<file path="src/rtl/matrix_row_scan_ctrl_if.sv">
// Bundle of the scan controller's data-path signals.
//   en         : scan enable
//   sel_in     : requested preset select
//   row_data   : preset column data, row r in bits [5r+4:5r]
//   sel_out    : preset select latched by the controller
//   row_n      : active-low row drivers
//   col        : column data for the active row
//   frame_done : one-cycle pulse after the last row of a frame
// slave  : controller side (consumes en/sel_in/row_data)
// master : environment side (drives en/sel_in/row_data)
interface matrix_row_scan_ctrl_if;
  logic        en;
  logic [1:0]  sel_in;
  logic [34:0] row_data;
  logic [1:0]  sel_out;
  logic [6:0]  row_n;
  logic [4:0]  col;
  logic        frame_done;

  modport master (
    output en, sel_in, row_data,
    input  sel_out, row_n, col, frame_done
  );

  modport slave (
    input  en, sel_in, row_data,
    output sel_out, row_n, col, frame_done
  );
endinterface

</file>
<file path="src/rtl/matrix_row_scan_ctrl.sv">
// 7x5 LED matrix row scanner.
// Scans rows 0..6, each preceded by a blanking gap of BLANK_CYC cycles and
// driven for DIV cycles. The preset select is latched only when a scan starts
// and at the row-6 wrap, so one frame never mixes two presets.
// Ports:
//   clk : system clock, rising edge
//   rst : asynchronous reset, active-high
//   bus : slave modport of matrix_row_scan_ctrl_if (en, sel_in, row_data in;
//         sel_out, row_n, col, frame_done out, all registered)
module matrix_row_scan_ctrl #(
  parameter int DIV       = 4,
  parameter int BLANK_CYC = 1
) (
  input  logic                   clk,
  input  logic                   rst,
  matrix_row_scan_ctrl_if.slave  bus
);

  localparam int MAXC = (DIV > BLANK_CYC) ? DIV : BLANK_CYC;
  localparam int CW   = (MAXC > 1) ? $clog2(MAXC) : 1;
  localparam logic [CW-1:0] C_DRV_LAST = CW'(DIV - 1);
  localparam logic [CW-1:0] C_BLK_LAST = CW'(BLANK_CYC - 1);

  typedef enum logic [1:0] {S_IDLE, S_BLANK, S_DRIVE} state_t;

  state_t        r_state, w_state_nxt;
  logic [CW-1:0] r_cnt,   w_cnt_nxt;
  logic [2:0]    r_row,   w_row_nxt;
  logic [1:0]    r_sel,   w_sel_nxt;
  logic [6:0]    r_row_n, w_row_n_nxt;
  logic [4:0]    r_col,   w_col_nxt;
  logic          r_fd,    w_fd_nxt;

  logic [2:0]    w_row_eff;
  logic [4:0]    w_row_cols;

  // Row 7 is unreachable; should it ever appear it behaves as row 0.
  assign w_row_eff = (r_row > 3'd6) ? 3'd0 : r_row;

  always_comb begin
    w_row_cols = '0;
    case (w_row_eff)
      3'd0: w_row_cols = bus.row_data[4:0];
      3'd1: w_row_cols = bus.row_data[9:5];
      3'd2: w_row_cols = bus.row_data[14:10];
      3'd3: w_row_cols = bus.row_data[19:15];
      3'd4: w_row_cols = bus.row_data[24:20];
      3'd5: w_row_cols = bus.row_data[29:25];
      3'd6: w_row_cols = bus.row_data[34:30];
      default: w_row_cols = '0;
    endcase
  end

  always_comb begin
    w_state_nxt = r_state;
    w_cnt_nxt   = r_cnt;
    w_row_nxt   = r_row;
    w_sel_nxt   = r_sel;
    w_row_n_nxt = r_row_n;
    w_col_nxt   = r_col;
    w_fd_nxt    = 1'b0;

    if (!bus.en) begin
      // Disable wins over everything, including a simultaneous frame wrap.
      w_state_nxt = S_IDLE;
      w_cnt_nxt   = '0;
      w_row_nxt   = '0;
      w_row_n_nxt = '1;
      w_col_nxt   = '0;
    end else begin
      case (r_state)
        S_IDLE: begin
          w_state_nxt = S_BLANK;
          w_sel_nxt   = bus.sel_in;
          w_row_nxt   = '0;
          w_cnt_nxt   = '0;
          w_row_n_nxt = '1;
          w_col_nxt   = '0;
        end
        S_BLANK: begin
          w_row_n_nxt = '1;
          w_col_nxt   = '0;
          if (r_cnt == C_BLK_LAST) begin
            w_state_nxt = S_DRIVE;
            w_cnt_nxt   = '0;
            w_row_nxt   = w_row_eff;
            w_row_n_nxt = ~(7'd1 << w_row_eff);
            w_col_nxt   = w_row_cols;
          end else begin
            w_cnt_nxt = r_cnt + 1'b1;
          end
        end
        S_DRIVE: begin
          if (r_cnt == C_DRV_LAST) begin
            w_state_nxt = S_BLANK;
            w_cnt_nxt   = '0;
            w_row_n_nxt = '1;
            w_col_nxt   = '0;
            if (w_row_eff == 3'd6) begin
              w_row_nxt = '0;
              w_fd_nxt  = 1'b1;
              w_sel_nxt = bus.sel_in;
            end else begin
              w_row_nxt = w_row_eff + 3'd1;
            end
          end else begin
            w_cnt_nxt = r_cnt + 1'b1;
          end
        end
        default: begin
          w_state_nxt = S_IDLE;
          w_cnt_nxt   = '0;
          w_row_nxt   = '0;
          w_row_n_nxt = '1;
          w_col_nxt   = '0;
        end
      endcase
    end
  end

  always_ff @(posedge clk or posedge rst) begin
    if (rst) begin
      r_state <= S_IDLE;
      r_cnt   <= '0;
      r_row   <= '0;
      r_sel   <= '0;
      r_row_n <= '1;
      r_col   <= '0;
      r_fd    <= 1'b0;
    end else begin
      r_state <= w_state_nxt;
      r_cnt   <= w_cnt_nxt;
      r_row   <= w_row_nxt;
      r_sel   <= w_sel_nxt;
      r_row_n <= w_row_n_nxt;
      r_col   <= w_col_nxt;
      r_fd    <= w_fd_nxt;
    end
  end

  assign bus.sel_out    = r_sel;
  assign bus.row_n      = r_row_n;
  assign bus.col        = r_col;
  assign bus.frame_done = r_fd;

endmodule

</file>
<file path="src/flat_wrapper.sv">
// flat-port wrapper written by rule: the top's interface ports become plain ports
module matrix_row_scan_ctrl_flat 
#(
  parameter int DIV       = 4,
  parameter int BLANK_CYC = 1
)
  (clk, rst, bus_en, bus_sel_in, bus_row_data, bus_sel_out, bus_row_n, bus_col, bus_frame_done);
  matrix_row_scan_ctrl_if bus_i ();
  input  logic clk;
  input  logic rst;
  input wire logic [$bits(bus_i.en)-1:0] bus_en;
  input wire logic [$bits(bus_i.sel_in)-1:0] bus_sel_in;
  input wire logic [$bits(bus_i.row_data)-1:0] bus_row_data;
  output wire logic [$bits(bus_i.sel_out)-1:0] bus_sel_out;
  output wire logic [$bits(bus_i.row_n)-1:0] bus_row_n;
  output wire logic [$bits(bus_i.col)-1:0] bus_col;
  output wire logic [$bits(bus_i.frame_done)-1:0] bus_frame_done;
  assign bus_i.en = bus_en;
  assign bus_i.sel_in = bus_sel_in;
  assign bus_i.row_data = bus_row_data;
  assign bus_sel_out = bus_i.sel_out;
  assign bus_row_n = bus_i.row_n;
  assign bus_col = bus_i.col;
  assign bus_frame_done = bus_i.frame_done;
  matrix_row_scan_ctrl #(.DIV(DIV), .BLANK_CYC(BLANK_CYC)) u_core (.clk(clk), .rst(rst), .bus(bus_i));
endmodule
</file>
<file path="config.mk">
export PLATFORM = ihp-sg13g2
export DESIGN_NAME = matrix_row_scan_ctrl_flat
export DESIGN_NICKNAME = d
export VERILOG_FILES = /design/src/rtl/matrix_row_scan_ctrl_if.sv /design/src/rtl/matrix_row_scan_ctrl.sv /design/src/flat_wrapper.sv
export SDC_FILE = /design/constraint.sdc
export NUM_CORES = 1
export LEC_CHECK = 0
export BUFFER_PORTS_ARGS = -buffer_cell sg13g2_buf_2
export CORE_MARGIN = 20
export CORE_UTILIZATION = 45
export DETAILED_ROUTE_END_ITERATION = 10
export HOLD_SLACK_MARGIN = 0.1
export PLACE_DENSITY = 0.73
export SETUP_SLACK_MARGIN = 0.15
export SYNTH_ARGS = -nofsm -noshare
export SYNTH_HDL_FRONTEND = slang
export SYNTH_SLANG_ARGS = --single-unit
</file>
<file path="constraint.sdc">
create_clock -name clk -period 2.55 [get_ports clk]
set_clock_uncertainty 0.05 [all_clocks]
set_input_delay 0.3825 -clock clk [delete_from_list [all_inputs] [get_ports clk]]
set_output_delay 0.3825 -clock clk [all_outputs]
set_load 0.02 [all_outputs]
</file>
* After elaboration in Yosys (flattened, before gate mapping) *
Index checks and enable logic that the tools add are counted.

operators by class
  add/subtract/negate cells = 2
  $lt $le $gt $ge = 1
  equality and inequality tests = 13
  shifts and indexed selects = 1
  mux-type cells = 30
  bitwise operators = 1
  reduce and logical (&&, ||, !) cells = 6

operators with widths
  operator             count
  $pmux 5 s7           1
  $mux 7               3
  $mux 2               8
  $mux 3               5
  $mux 5               3
  $pmux 7 s2           1
  $pmux 5 s2           1
  $eq 3x3->1 const B   3
  $pmux 2 s2           2
  $not 7->7            1
  $shl 1x3->7 const A  1
  $eq 3x2->1 const B   2
  $ne 3x2->1 const B   2
  $pmux 2 s3           1
  $pmux 3 s2           1
  $eq 2x2->1 const B   2
  $logic_not 2->1      2
  $mux 1               4
  $ne 2x1->1 const B   2
  $reduce_and 4->1     1
  $add 3x1->3 const B  1
  $eq 3x1->1 const B   1
  $gt 3x3->1 const B   1
  $logic_not 3->1      1
  4 further kinds      4

storage, ports and cells
  register bits = 22
  bits of input ports = 40
  output and inout port bits = 15

* Longest topological paths before layout *
Gate-level depths: netlist of run 1.

  word-level depth = 7
  mapped depth = 7
  gate-level depth less buffers = 5

* Worst setup path after synthesis of run 1 *
Ideal clock, no wire load.

  kind = in2reg
  from = input port bus_row_data[10]
  to = register u_core.r_col[0], in the netlist u_core.bus.col[0]
  library setup time = 0.123 ns
  arrival time = 0.775 ns
  required time = 2.377 ns
  slack = 1.602 ns
  cell stages on the path = 5
  cells stage by stage = nor2b_1 > a21oi_1 > o21ai_1 > a221oi_1 > o21ai_1

between the ends
  word-level cells in the longest chain between the ends = 4

RTL lines
  item                    line                         RTL
  start: declaration      flat_wrapper.sv:13           input wire logic [$bits(bus_i.row_data)-1:0] bus_row_data;
  $pmux 5 s7              matrix_row_scan_ctrl.sv:42   case (w_row_eff)
  $mux 5                  matrix_row_scan_ctrl.sv:83   if (r_cnt == C_BLK_LAST) begin
  $pmux 5 s2              matrix_row_scan_ctrl.sv:71   case (r_state)
  $mux 5                  matrix_row_scan_ctrl.sv:63   if (!bus.en) begin
  end signal: assignment  matrix_row_scan_ctrl.sv:136  r_col <= w_col_nxt;
  end: declaration        matrix_row_scan_ctrl.sv:31   logic [4:0] r_col, w_col_nxt;

Every way passes these cells.
A chain may end at the register's enable or synchronous reset.

* Worst setup path after layout of run 1 *
  from = register u_core.r_row[1]
  to = register u_core.r_col[0], in the netlist u_core.bus.col[0]

between the ends
  word-level cells in the longest chain between the ends = 7
  elaborated cells on any way between the ends = 13

RTL lines
  item                                line                         RTL
  start: declaration                  matrix_row_scan_ctrl.sv:28   logic [2:0] r_row, w_row_nxt;
  start signal: assignment            matrix_row_scan_ctrl.sv:133  r_row <= w_row_nxt;
  $gt 3x3->1                          matrix_row_scan_ctrl.sv:38   assign w_row_eff = (r_row > 3'd6) ? 3'd0 : r_row;
  $mux 3 (*)                          matrix_row_scan_ctrl.sv:38
  $eq 3x3->1 (tied with other cells)  matrix_row_scan_ctrl.sv:42
  $pmux 5 s7 (*)                      matrix_row_scan_ctrl.sv:42
  $mux 5 (*)                          matrix_row_scan_ctrl.sv:83
  $pmux 5 s2 (*)                      matrix_row_scan_ctrl.sv:71
  $mux 5 (*)                          matrix_row_scan_ctrl.sv:63

Mark *: on every way between the ends. The rest lies on a longest branch, timed or not.

==> results of run 1 <==
worst paths after layout:
kind / from / end / slack, ns / cells past startpoint
min in group asynchronous: rst / u_core.bus.row_n[2]$_DFFE_PP1P_ / 0.49 / 2
max in group asynchronous: rst / u_core.bus.col[3]$_DFFE_PP0P_ / 1.64 / 3
min reg2reg: u_core.bus.row_n[3]$_DFFE_PP1P_ / u_core.bus.row_n[3]$_DFFE_PP1P_ / 0.24 / 2
min: u_core.bus.row_n[3]$_DFFE_PP1P_ / u_core.bus.row_n[3]$_DFFE_PP1P_ / 0.24 / 2
max reg2reg: u_core.r_row[1]$_DFFE_PP0P_ / u_core.bus.col[0]$_DFFE_PP0P_ / 1.27 / 7
max: u_core.r_row[1]$_DFFE_PP0P_ / u_core.bus.col[0]$_DFFE_PP0P_ / 1.27 / 7
power by group through the flow:
stage                     Clock, mW  Combinational, mW  Sequential (mW)
after floorplan                   0             0.0752            0.539
final                         0.151              0.140            0.525
after CTS                     0.156              0.139            0.525
after detailed placement          0              0.139            0.531
after global placement            0              0.139            0.531
after global routing          0.170              0.151            0.527
flip-flops by register name, summed over array words and instances (netlist names):
signal and cells:
u_core.bus.col 5, u_core.bus.sel_out 2, u_core.bus.frame_done 1, u_core.r_row 3, u_core.r_state 2, u_core.bus.row_n 7
u_core.r_cnt 2
tightest hold or removal path, delay by kind of cell, from the launching register on:
| family | cells | cell delay (ns) |
|---|---|---|
| simple gates | 1 | 0.04 |
| compound gates | 1 | 0.04 |
| flops | 1 | 0.18 |
metrics by stage:
step	power, mW	std cells
2_1_floorplan	0.615	163
3_3_place_gp	0.670	220
3_5_place_dp	0.669	220
4_1_cts	0.820	227
5_1_grt	0.848	227
6_report	0.815	227
per-layer routing:
metal	global-route usage	routed length [um]	up-vias
Metal4	0	110	0
Metal3	0.0882	2450	22
Metal1	-	-	714
Metal5	0	0	-
Metal2	0.159	2900	597
Yosys cell counts:
| cell | count |
|---|---|
| nor2_2 | 1 |
| a21o_1 | 3 |
| inv_1 | 13 |
| dfrbpq_1 | 22 |
| a22oi_1 | 11 |
| nor2b_1 | 8 |
| nand2_2 | 2 |
| a21oi_1 | 12 |
| nor2_1 | 7 |
| nor2b_2 | 4 |
| nand3_1 | 3 |
| nor3_1 | 4 |
| nand4_1 | 1 |
| nand2b_1 | 4 |
| and2_1 | 4 |
| buf_8 | 3 |
| nand3b_1 | 1 |
| buf_2 | 3 |
| o21ai_1 | 19 |
| buf_4 | 2 |
| a221oi_1 | 4 |
| buf_1 | 1 |
| mux2_1 | 14 |
| nand2_1 | 17 |
cell families (layout without fill, tap and decap cells):
kind of cell,count (synthesis),in the layout
compound gates,49,49
buf+inv,22,86
flops,22,22
mux,14,14
simple gates,56,56
area by class of cell:
type	count	area, um2	share of cell area
multi-input combinational	119	1240	0.407
sequential	22	1080	0.353
timing repair buffer	66	577	0.189
clock buffer	5	72.6	0.0238
inverter	13	70.8	0.0232
clock inverter	2	10.9	0.00357
==> results.json, run 1 <==
{
  "outcome": "complete, no violations",
  "hold_violations": 0,
  "place.detailed.hpwl_um": 4540,
  "die_height_um": 115,
  "grt_pass1_vias": 1327,
  "clk_path_buf_depth": 2,
  "worstHoldPathType": "reg -> reg",
  "drt_iter0_drc": 45,
  "max_stage_delay_ns": 0.27,
  "slowest_stage": "dfrbpq_1",
  "cts-hold-fix-buffers": 0,
  "fin_util": 0.571,
  "rsz0062_at_grt": "false",
  "boundaryPins": 55,
  "final.fill_count": 299,
  "dpl_cell_area_um2": 2970,
  "overflow": 0,
  "nNetsFinal": 267,
  "power_density_nw_per_um2": 267,
  "postCtsSetupRepairBufs": 0,
  "drv_fanout": 0,
  "drive_above_1_share": 0.291,
  "cts_tree": "built",
  "n_tap_cell": 0,
  "vias_per_cell": 5.87,
  "leakagePower_nw": 160,
  "wl_um": 5460,
  "synth_cells": 163,
  "seq_area_frac_synth": 0.427,
  "final_cell_mix": "buf_2 (54), dfrbpq_1 (22), o21ai_1 (19)",
  "synth_seq_cells": 22,
  "ir_worst_vdd_uv": 1240,
  "final_common_cell": "buf_2",
  "muxShareOfSynthArea": 0.101,
  "yosys_warnings": 1,
  "power.switching_uw": 166,
  "slew_viol_final": 0,
  "max_cap_violations": 0,
  "setup_slack_ns": 1.27,
  "cts_resized": 0,
  "cts_made_buffers": 5,
  "slew_headroom": 0.902,
  "p_int_uw": 649,
  "cp_top_family": "buffers and inverters",
  "firstDrtPassIters": 4,
  "worstMarginPinSlew_ns": 0.247,
  "critical_path_arrival_ns": 1.30,
  "crit_path_end_kind": "flop",
  "diodes": 0,
  "path_cells": "buf_1 > buf_1 > mux2_1 > a22oi_1 > nor2b_1 > a221oi_1 > o21ai_1",
  "row_count": 19,
  "htreeDepth": 2,
  "synth_top_cell_area_share": 0.427,
  "synthDistinctLibCells": 24,
  "finalSetupViolations": 0,
  "coreArea_um2": 5340,
  "cp_common_cell": "buf_1",
  "finalInstanceArea_um2": 3050,
  "clock-sinks": 22,
  "die_w_um": 115,
  "route.detailed.drc": 0,
  "finalCritPeriodShare": 0.502,
  "critPathKind": "reg -> reg",
  "start_util": 0.472,
  "cp.buffers_inverters": 2,
  "synth_area_per_cell_um2": 15.5,
  "synth-simple-area-share": 0.194,
  "fmax_ghz": 0.781,
  "clkPwrFrac": 0.185,
  "min_period_ns": 1.28,
  "synth_top_area_cell": "dfrbpq_1",
  "holdWs_ns": 0.236,
  "dieArea_um2": 13200,
  "combPwrFrac": 0.171,
  "cp_max_fo": 8,
  "synthXorXnorAreaFrac": 0,
  "post-place-ws_ns": 1.30,
  "wl_per_cell_um": 24.1,
  "port-buffer-count": 54,
  "setup_tns_ns": 0,
  "syn2layout_area_growth_pct": 20.8,
  "cts_root_buffer": "buf_4",
  "clk_latency_ns": 0.19,
  "place_congestion": 0.504,
  "vias": 1333,
  "track_usage": 0.0595,
  "synth_compound_area_frac": 0.197,
  "pwr-share-seq": 0.644,
  "start_kind": "flop",
  "syn_nets": 203,
  "cp_data_required_time_ns": 2.57,
  "synth_comb_area_leader": "compound AO/OA/AOI/OAI gates",
  "swShare": 0.204,
  "grt_max_degree": 9,
  "synth.top_cells.by_area": "dfrbpq_1 (43%), mux2_1 (10%), o21ai_1 (6.8%)",
  "antenna_found_initial": 0,
  "grt_pass1_wl_um": 8440,
  "ant_nets": 0,
  "syn_area_um2": 2520,
  "clk_pin_slew_ns": 0.05
}
(Power assumes the default switching activity.)
==> run 2: changes to the inputs <==
==> constraint.sdc (replaced) <==
create_clock -name clk -period 1.2 [get_ports clk]
set_clock_uncertainty 0.05 [all_clocks]
set_input_delay 0.18 -clock clk [delete_from_list [all_inputs] [get_ports clk]]
set_output_delay 0.18 -clock clk [all_outputs]
set_load 0.02 [all_outputs]
==> results.json, run 2 (synthesis gave the netlist of run 1 again) <==
{
  "diodes": 0,
  "reg2reg_from": "u_core.r_row[0]$_DFFE_PP0P_",
  "seqCellArea_um2": 1090,
  "final.fill_count": 300,
  "drv_fanout": 0,
  "slew_headroom": 0.915,
  "place_congestion": 0.507,
  "cp_max_fo": 6,
  "rsz0062_at_grt": "true",
  "final_common_cell": "buf_2",
  "wl_um": 5660,
  "leakagePower_nw": 150,
  "route.detailed.drc": 0,
  "dieArea_um2": 13200,
  "finalCritPeriodShare": 0.834,
  "ir_worst_vdd_uv": 10400,
  "place.detailed.hpwl_um": 4700,
  "fmax_ghz": 0.999,
  "finalSetupViolations": 0,
  "wl_per_cell_um": 23.7,
  "die_w_um": 115,
  "final_cell_mix": "buf_2 (66), o21ai_1 (19), dfrbpq_1 (18)",
  "vias_per_cell": 5.68,
  "vias": 1357,
  "nNetsFinal": 279,
  "boundaryPins": 55,
  "syn2layout_area_growth_pct": 26.1,
  "cp_data_required_time_ns": 1.22,
  "grt_max_degree": 9,
  "r2r_slack_ns": 0.20,
  "multiInputGateArea_um2": 1250,
  "outcome": "complete, no violations",
  "die_height_um": 115,
  "reg2reg_depth": 6,
  "min_period_ns": 1.00,
  "coreArea_um2": 5340,
  "clk_path_buf_depth": 2,
  "largest_reg_flops": 7,
  "setup_tns_ns": 0,
  "critical_path_arrival_ns": 1.02,
  "worstHoldPathCells": 2,
  "cts_root_buffer": "buf_4",
  "port-buffer-count": 54,
  "worstHoldStart": "bus_sel_in[0]",
  "hold_violations": 0,
  "start_util": 0.472,
  "cts_made_buffers": 5,
  "clock-sinks": 22,
  "fin_util": 0.596,
  "timing.rr.end": "u_core.bus.col[4]$_DFFE_PP0P_",
  "clk_pin_slew_ns": 0.04,
  "worstHoldPathType": "in -> reg",
  "n_tap_cell": 0,
  "grt_pass1_vias": 1338,
  "cts-hold-fix-buffers": 0,
  "critPathKind": "reg -> reg",
  "overflow": 0,
  "track_usage": 0.0608,
  "max_cap_violations": 0,
  "worstMarginPinSlew_ns": 0.214,
  "row_count": 19,
  "ant_nets": 0,
  "start_kind": "flop",
  "cts_tree": "built",
  "slew_viol_final": 0,
  "clk_latency_ns": 0.19,
  "drive_above_1_share": 0.356,
  "antenna_found_initial": 0,
  "power.total_mw": 1.75,
  "grt_pass1_wl_um": 8540,
  "drt_iter0_drc": 59,
  "crit_path_end_kind": "flop",
  "htreeDepth": 2,
  "power_density_nw_per_um2": 550,
  "firstDrtPassIters": 4,
  "holdPathEnd": "u_core.bus.sel_out[0]$_DFFE_PP0P_"
}
run 2: changes by cell type in the layout (fill, tap and decap cells not counted), sizes merged:
cell	previous run	this run
buf	71	83
run 2: final cells by class:
cell class,instances,area share
multi-input cells,119,0.393
inverters,13,0.0222
clock inverters,2,0.00342
clock buffers,5,0.0228
flip-flops and latches,22,0.341
repair buffers,78,0.218
run 2: what timing repair did:
item,CTS,global route
setup buffers,0,6
endpoints found under the setup margin,2,16
endpoints found under the hold margin,0,0
pin swaps,0,1
gates resized for setup,3,9
run 2: critical path: stages, from the launching register on:
cell and delay (ns):
dfrbpq_1 0.24, buf_1 0.14, buf_2 0.13, nand3_1 0.08, o21ai_1 0.05, a22oi_1 0.10
o21ai_1 0.08
run 2: how the worst max path moves through the flow:
| stage | startpoint | to | slack [ns] |
|---|---|---|---|
| detailed placement | u_core.r_row[2]$_DFFE_PP0P_ | u_core.r_row[0]$_DFFE_PP0P_ | 0.11 |
| finish | u_core.r_row[0]$_DFFE_PP0P_ | u_core.bus.col[4]$_DFFE_PP0P_ | 0.20 |
| global placement | u_core.r_row[2]$_DFFE_PP0P_ | u_core.r_row[0]$_DFFE_PP0P_ | 0.15 |
| global route | u_core.r_row[2]$_DFFE_PP0P_ | u_core.bus.col[3]$_DFFE_PP0P_ | 0.13 |
| floorplan | u_core.r_state[1]$_DFFE_PP0P_ | u_core.bus.col[3]$_DFFE_PP0P_ | 0.25 |
| CTS | u_core.r_state[1]$_DFFE_PP0P_ | u_core.bus.sel_out[1]$_DFFE_PP0P_ | 0.16 |
run 2: power breakdown:
group,switching (mW),internal [mW]
Sequential,0.0342,1.09
Clock,0.158,0.158
Combinational,0.160,0.153
Total,0.352,1.40
run 2: metrics by stage:
step	worst slack, ns	hold WS [ns]	std cells	area (um2)
3_3_place_gp	0.148	0.225	226	3030
2_1_floorplan	0.255	0.212	163	2520
4_1_cts	0.163	0.119	233	3120
3_5_place_dp	0.107	0.227	226	3030
6_report	0.199	0.127	239	3180
5_1_grt	0.127	0.109	239	3180
run 2: metal layers:
metal,part of all wire,wire (um),up-vias,track usage
Metal5,0,0,-,0
Metal4,0.0094,53,0,0
Metal3,0.43,2450,16,0.0927
Metal2,0.56,3150,601,0.159
Metal1,-,-,740,-
==> run 3: changes to the inputs <==
--- a/config.mk
+++ b/config.mk
@@ -10,7 +10,7 @@
 export CORE_UTILIZATION = 45
 export DETAILED_ROUTE_END_ITERATION = 10
 export HOLD_SLACK_MARGIN = 0.1
-export PLACE_DENSITY = 0.73
+export PLACE_DENSITY = 0.76
 export SETUP_SLACK_MARGIN = 0.15
 export SYNTH_ARGS = -nofsm -noshare
 export SYNTH_HDL_FRONTEND = slang
==> constraint.sdc (replaced) <==
create_clock -name clk -period 0.9 [get_ports clk]
set_clock_uncertainty 0.05 [all_clocks]
set_input_delay 0.135 -clock clk [delete_from_list [all_inputs] [get_ports clk]]
set_output_delay 0.135 -clock clk [all_outputs]
set_load 0.02 [all_outputs]
==> results.json, run 3 (synthesis gave the netlist of run 1 again) <==
{
  "outcome": "complete, but fails checks",
  "violations": "setup timing",
  "dpl_cell_area_um2": 3300,
  "dieArea_um2": 13200,
  "final.fill_count": 264,
  "numPlacedInstances": 253,
  "cts_tree": "built",
  "route.detailed.drc": 0,
  "track_usage": 0.0657,
  "worstMarginPinSlew_ns": 0.158,
  "antenna_found_initial": 0,
  "firstDrtPassIters": 4,
  "post-place-ws_ns": -0.0764,
  "row_count": 19,
  "setup_tns_ns": -0.488,
  "rsz0062_at_grt": "true",
  "clk_pin_slew_ns": 0.05,
  "finalCritPeriodShare": 1.06,
  "vias": 1490,
  "vias_per_cell": 5.34,
  "start_util": 0.472,
  "syn2layout_area_growth_pct": 49.0,
  "crit_start": "u_core.r_state[0]$_DFFE_PP0P_",
  "start_kind": "flop",
  "power_density_nw_per_um2": 682,
  "port-buffer-count": 54,
  "grt_pass1_wl_um": 9410,
  "cts_made_buffers": 5,
  "max_cap_violations": 0,
  "drive_above_1_share": 0.448,
  "ant_nets": 0,
  "nNetsFinal": 318,
  "worstHoldStart": "bus_en",
  "place_congestion": 0.507,
  "drv_fanout": 0,
  "setup_slack_ns": -0.0573,
  "drt_iter0_drc": 88,
  "worstHoldPathType": "in -> reg",
  "overflow": 0,
  "htreeDepth": 2,
  "finalSetupViolations": 16,
  "grt_pass1_vias": 1502,
  "final_common_cell": "buf_2",
  "place.detailed.hpwl_um": 4910,
  "cts_root_buffer": "buf_4",
  "die_height_um": 115,
  "hold_violations": 0,
  "n_tap_cell": 0,
  "cp_max_fo": 3,
  "clock-sinks": 22,
  "fin_util": 0.704,
  "clk_path_buf_depth": 2,
  "critical_path_arrival_ns": 0.98,
  "grt_max_degree": 9,
  "wl_um": 6390,
  "diodes": 0,
  "critPathKind": "reg -> reg",
  "final_cell_mix": "buf_2 (70), buf_1 (31), o21ai_1 (19)",
  "min_period_ns": 0.957,
  "slew_viol_final": 0,
  "holdWs_ns": 0.118,
  "cp_data_required_time_ns": 0.92,
  "finalInstanceArea_um2": 3760,
  "stdcell_count": 279,
  "wl_per_cell_um": 22.9,
  "reg2reg_from": "u_core.r_state[0]$_DFFE_PP0P_",
  "die_w_um": 115,
  "coreArea_um2": 5340,
  "fmax_ghz": 1.04,
  "slew_headroom": 0.937,
  "largest_reg_flops": 7,
  "crit_path_end_kind": "flop",
  "clk_latency_ns": 0.20,
  "leakagePower_nw": 127,
  "power.total_mw": 2.56,
  "boundaryPins": 55,
  "ir_worst_vdd_uv": 6150
}
## run 3: worst paths after layout
check                                                    endpoint  slack (ns)  cells past startpoint
min in group asynchronous       u_core.bus.sel_out[1]$_DFFE_PP0P_        0.16                      2
worst min register to register      u_core.bus.col[3]$_DFFE_PP0P_        0.25                      2
max in group asynchronous         u_core.bus.row_n[0]$_DFFE_PP1P_        0.46                      3
worst max register to register      u_core.bus.col[4]$_DFFE_PP0P_       -0.06                      6
worst max-delay path                u_core.bus.col[4]$_DFFE_PP0P_       -0.06                      6
worst min-delay path                  u_core.r_row[1]$_DFFE_PP0P_        0.12                      3
## run 3: area by class of cell
cell class	count	area, um2	area share
Multi-Input combinational cell	119	1320	0.352
Timing Repair Buffer	117	1180	0.313
Sequential cell	22	1090	0.291
Clock buffer	6	79.8	0.0212
Inverter	13	72.6	0.0193
Clock inverter	2	10.9	0.00290
## run 3: worst max-delay path, stage by stage (launching register included)
cell	delay (ns)
dfrbpq_2	0.20
nor2b_2	0.11
nand3_1	0.14
buf_2	0.13
nor2_2	0.09
a22oi_1	0.07
o21ai_1	0.05
## run 3: layer usage
metal	global-route usage	wire length, um
Metal5	0	0
Metal2	0.178	3730
Metal3	0.0950	2590
Metal4	0	71
## run 3: timing repair
item / 4_1_cts / 5_1_grt
gates resized for setup: 26 / 22
pin swaps: 15 / 12
cloned: 0 / 0
setup endpoints to repair: 22 / 24
setup buffers: 10 / 5
hold buffers: 3 / 0
endpoints found under the hold margin: 4 / 0
## run 3: power breakdown
| part | switching [mW] | internal (mW) |
|---|---|---|
| registers | 0.0368 | 1.45 |
| logic | 0.285 | 0.339 |
| clock network | 0.228 | 0.224 |
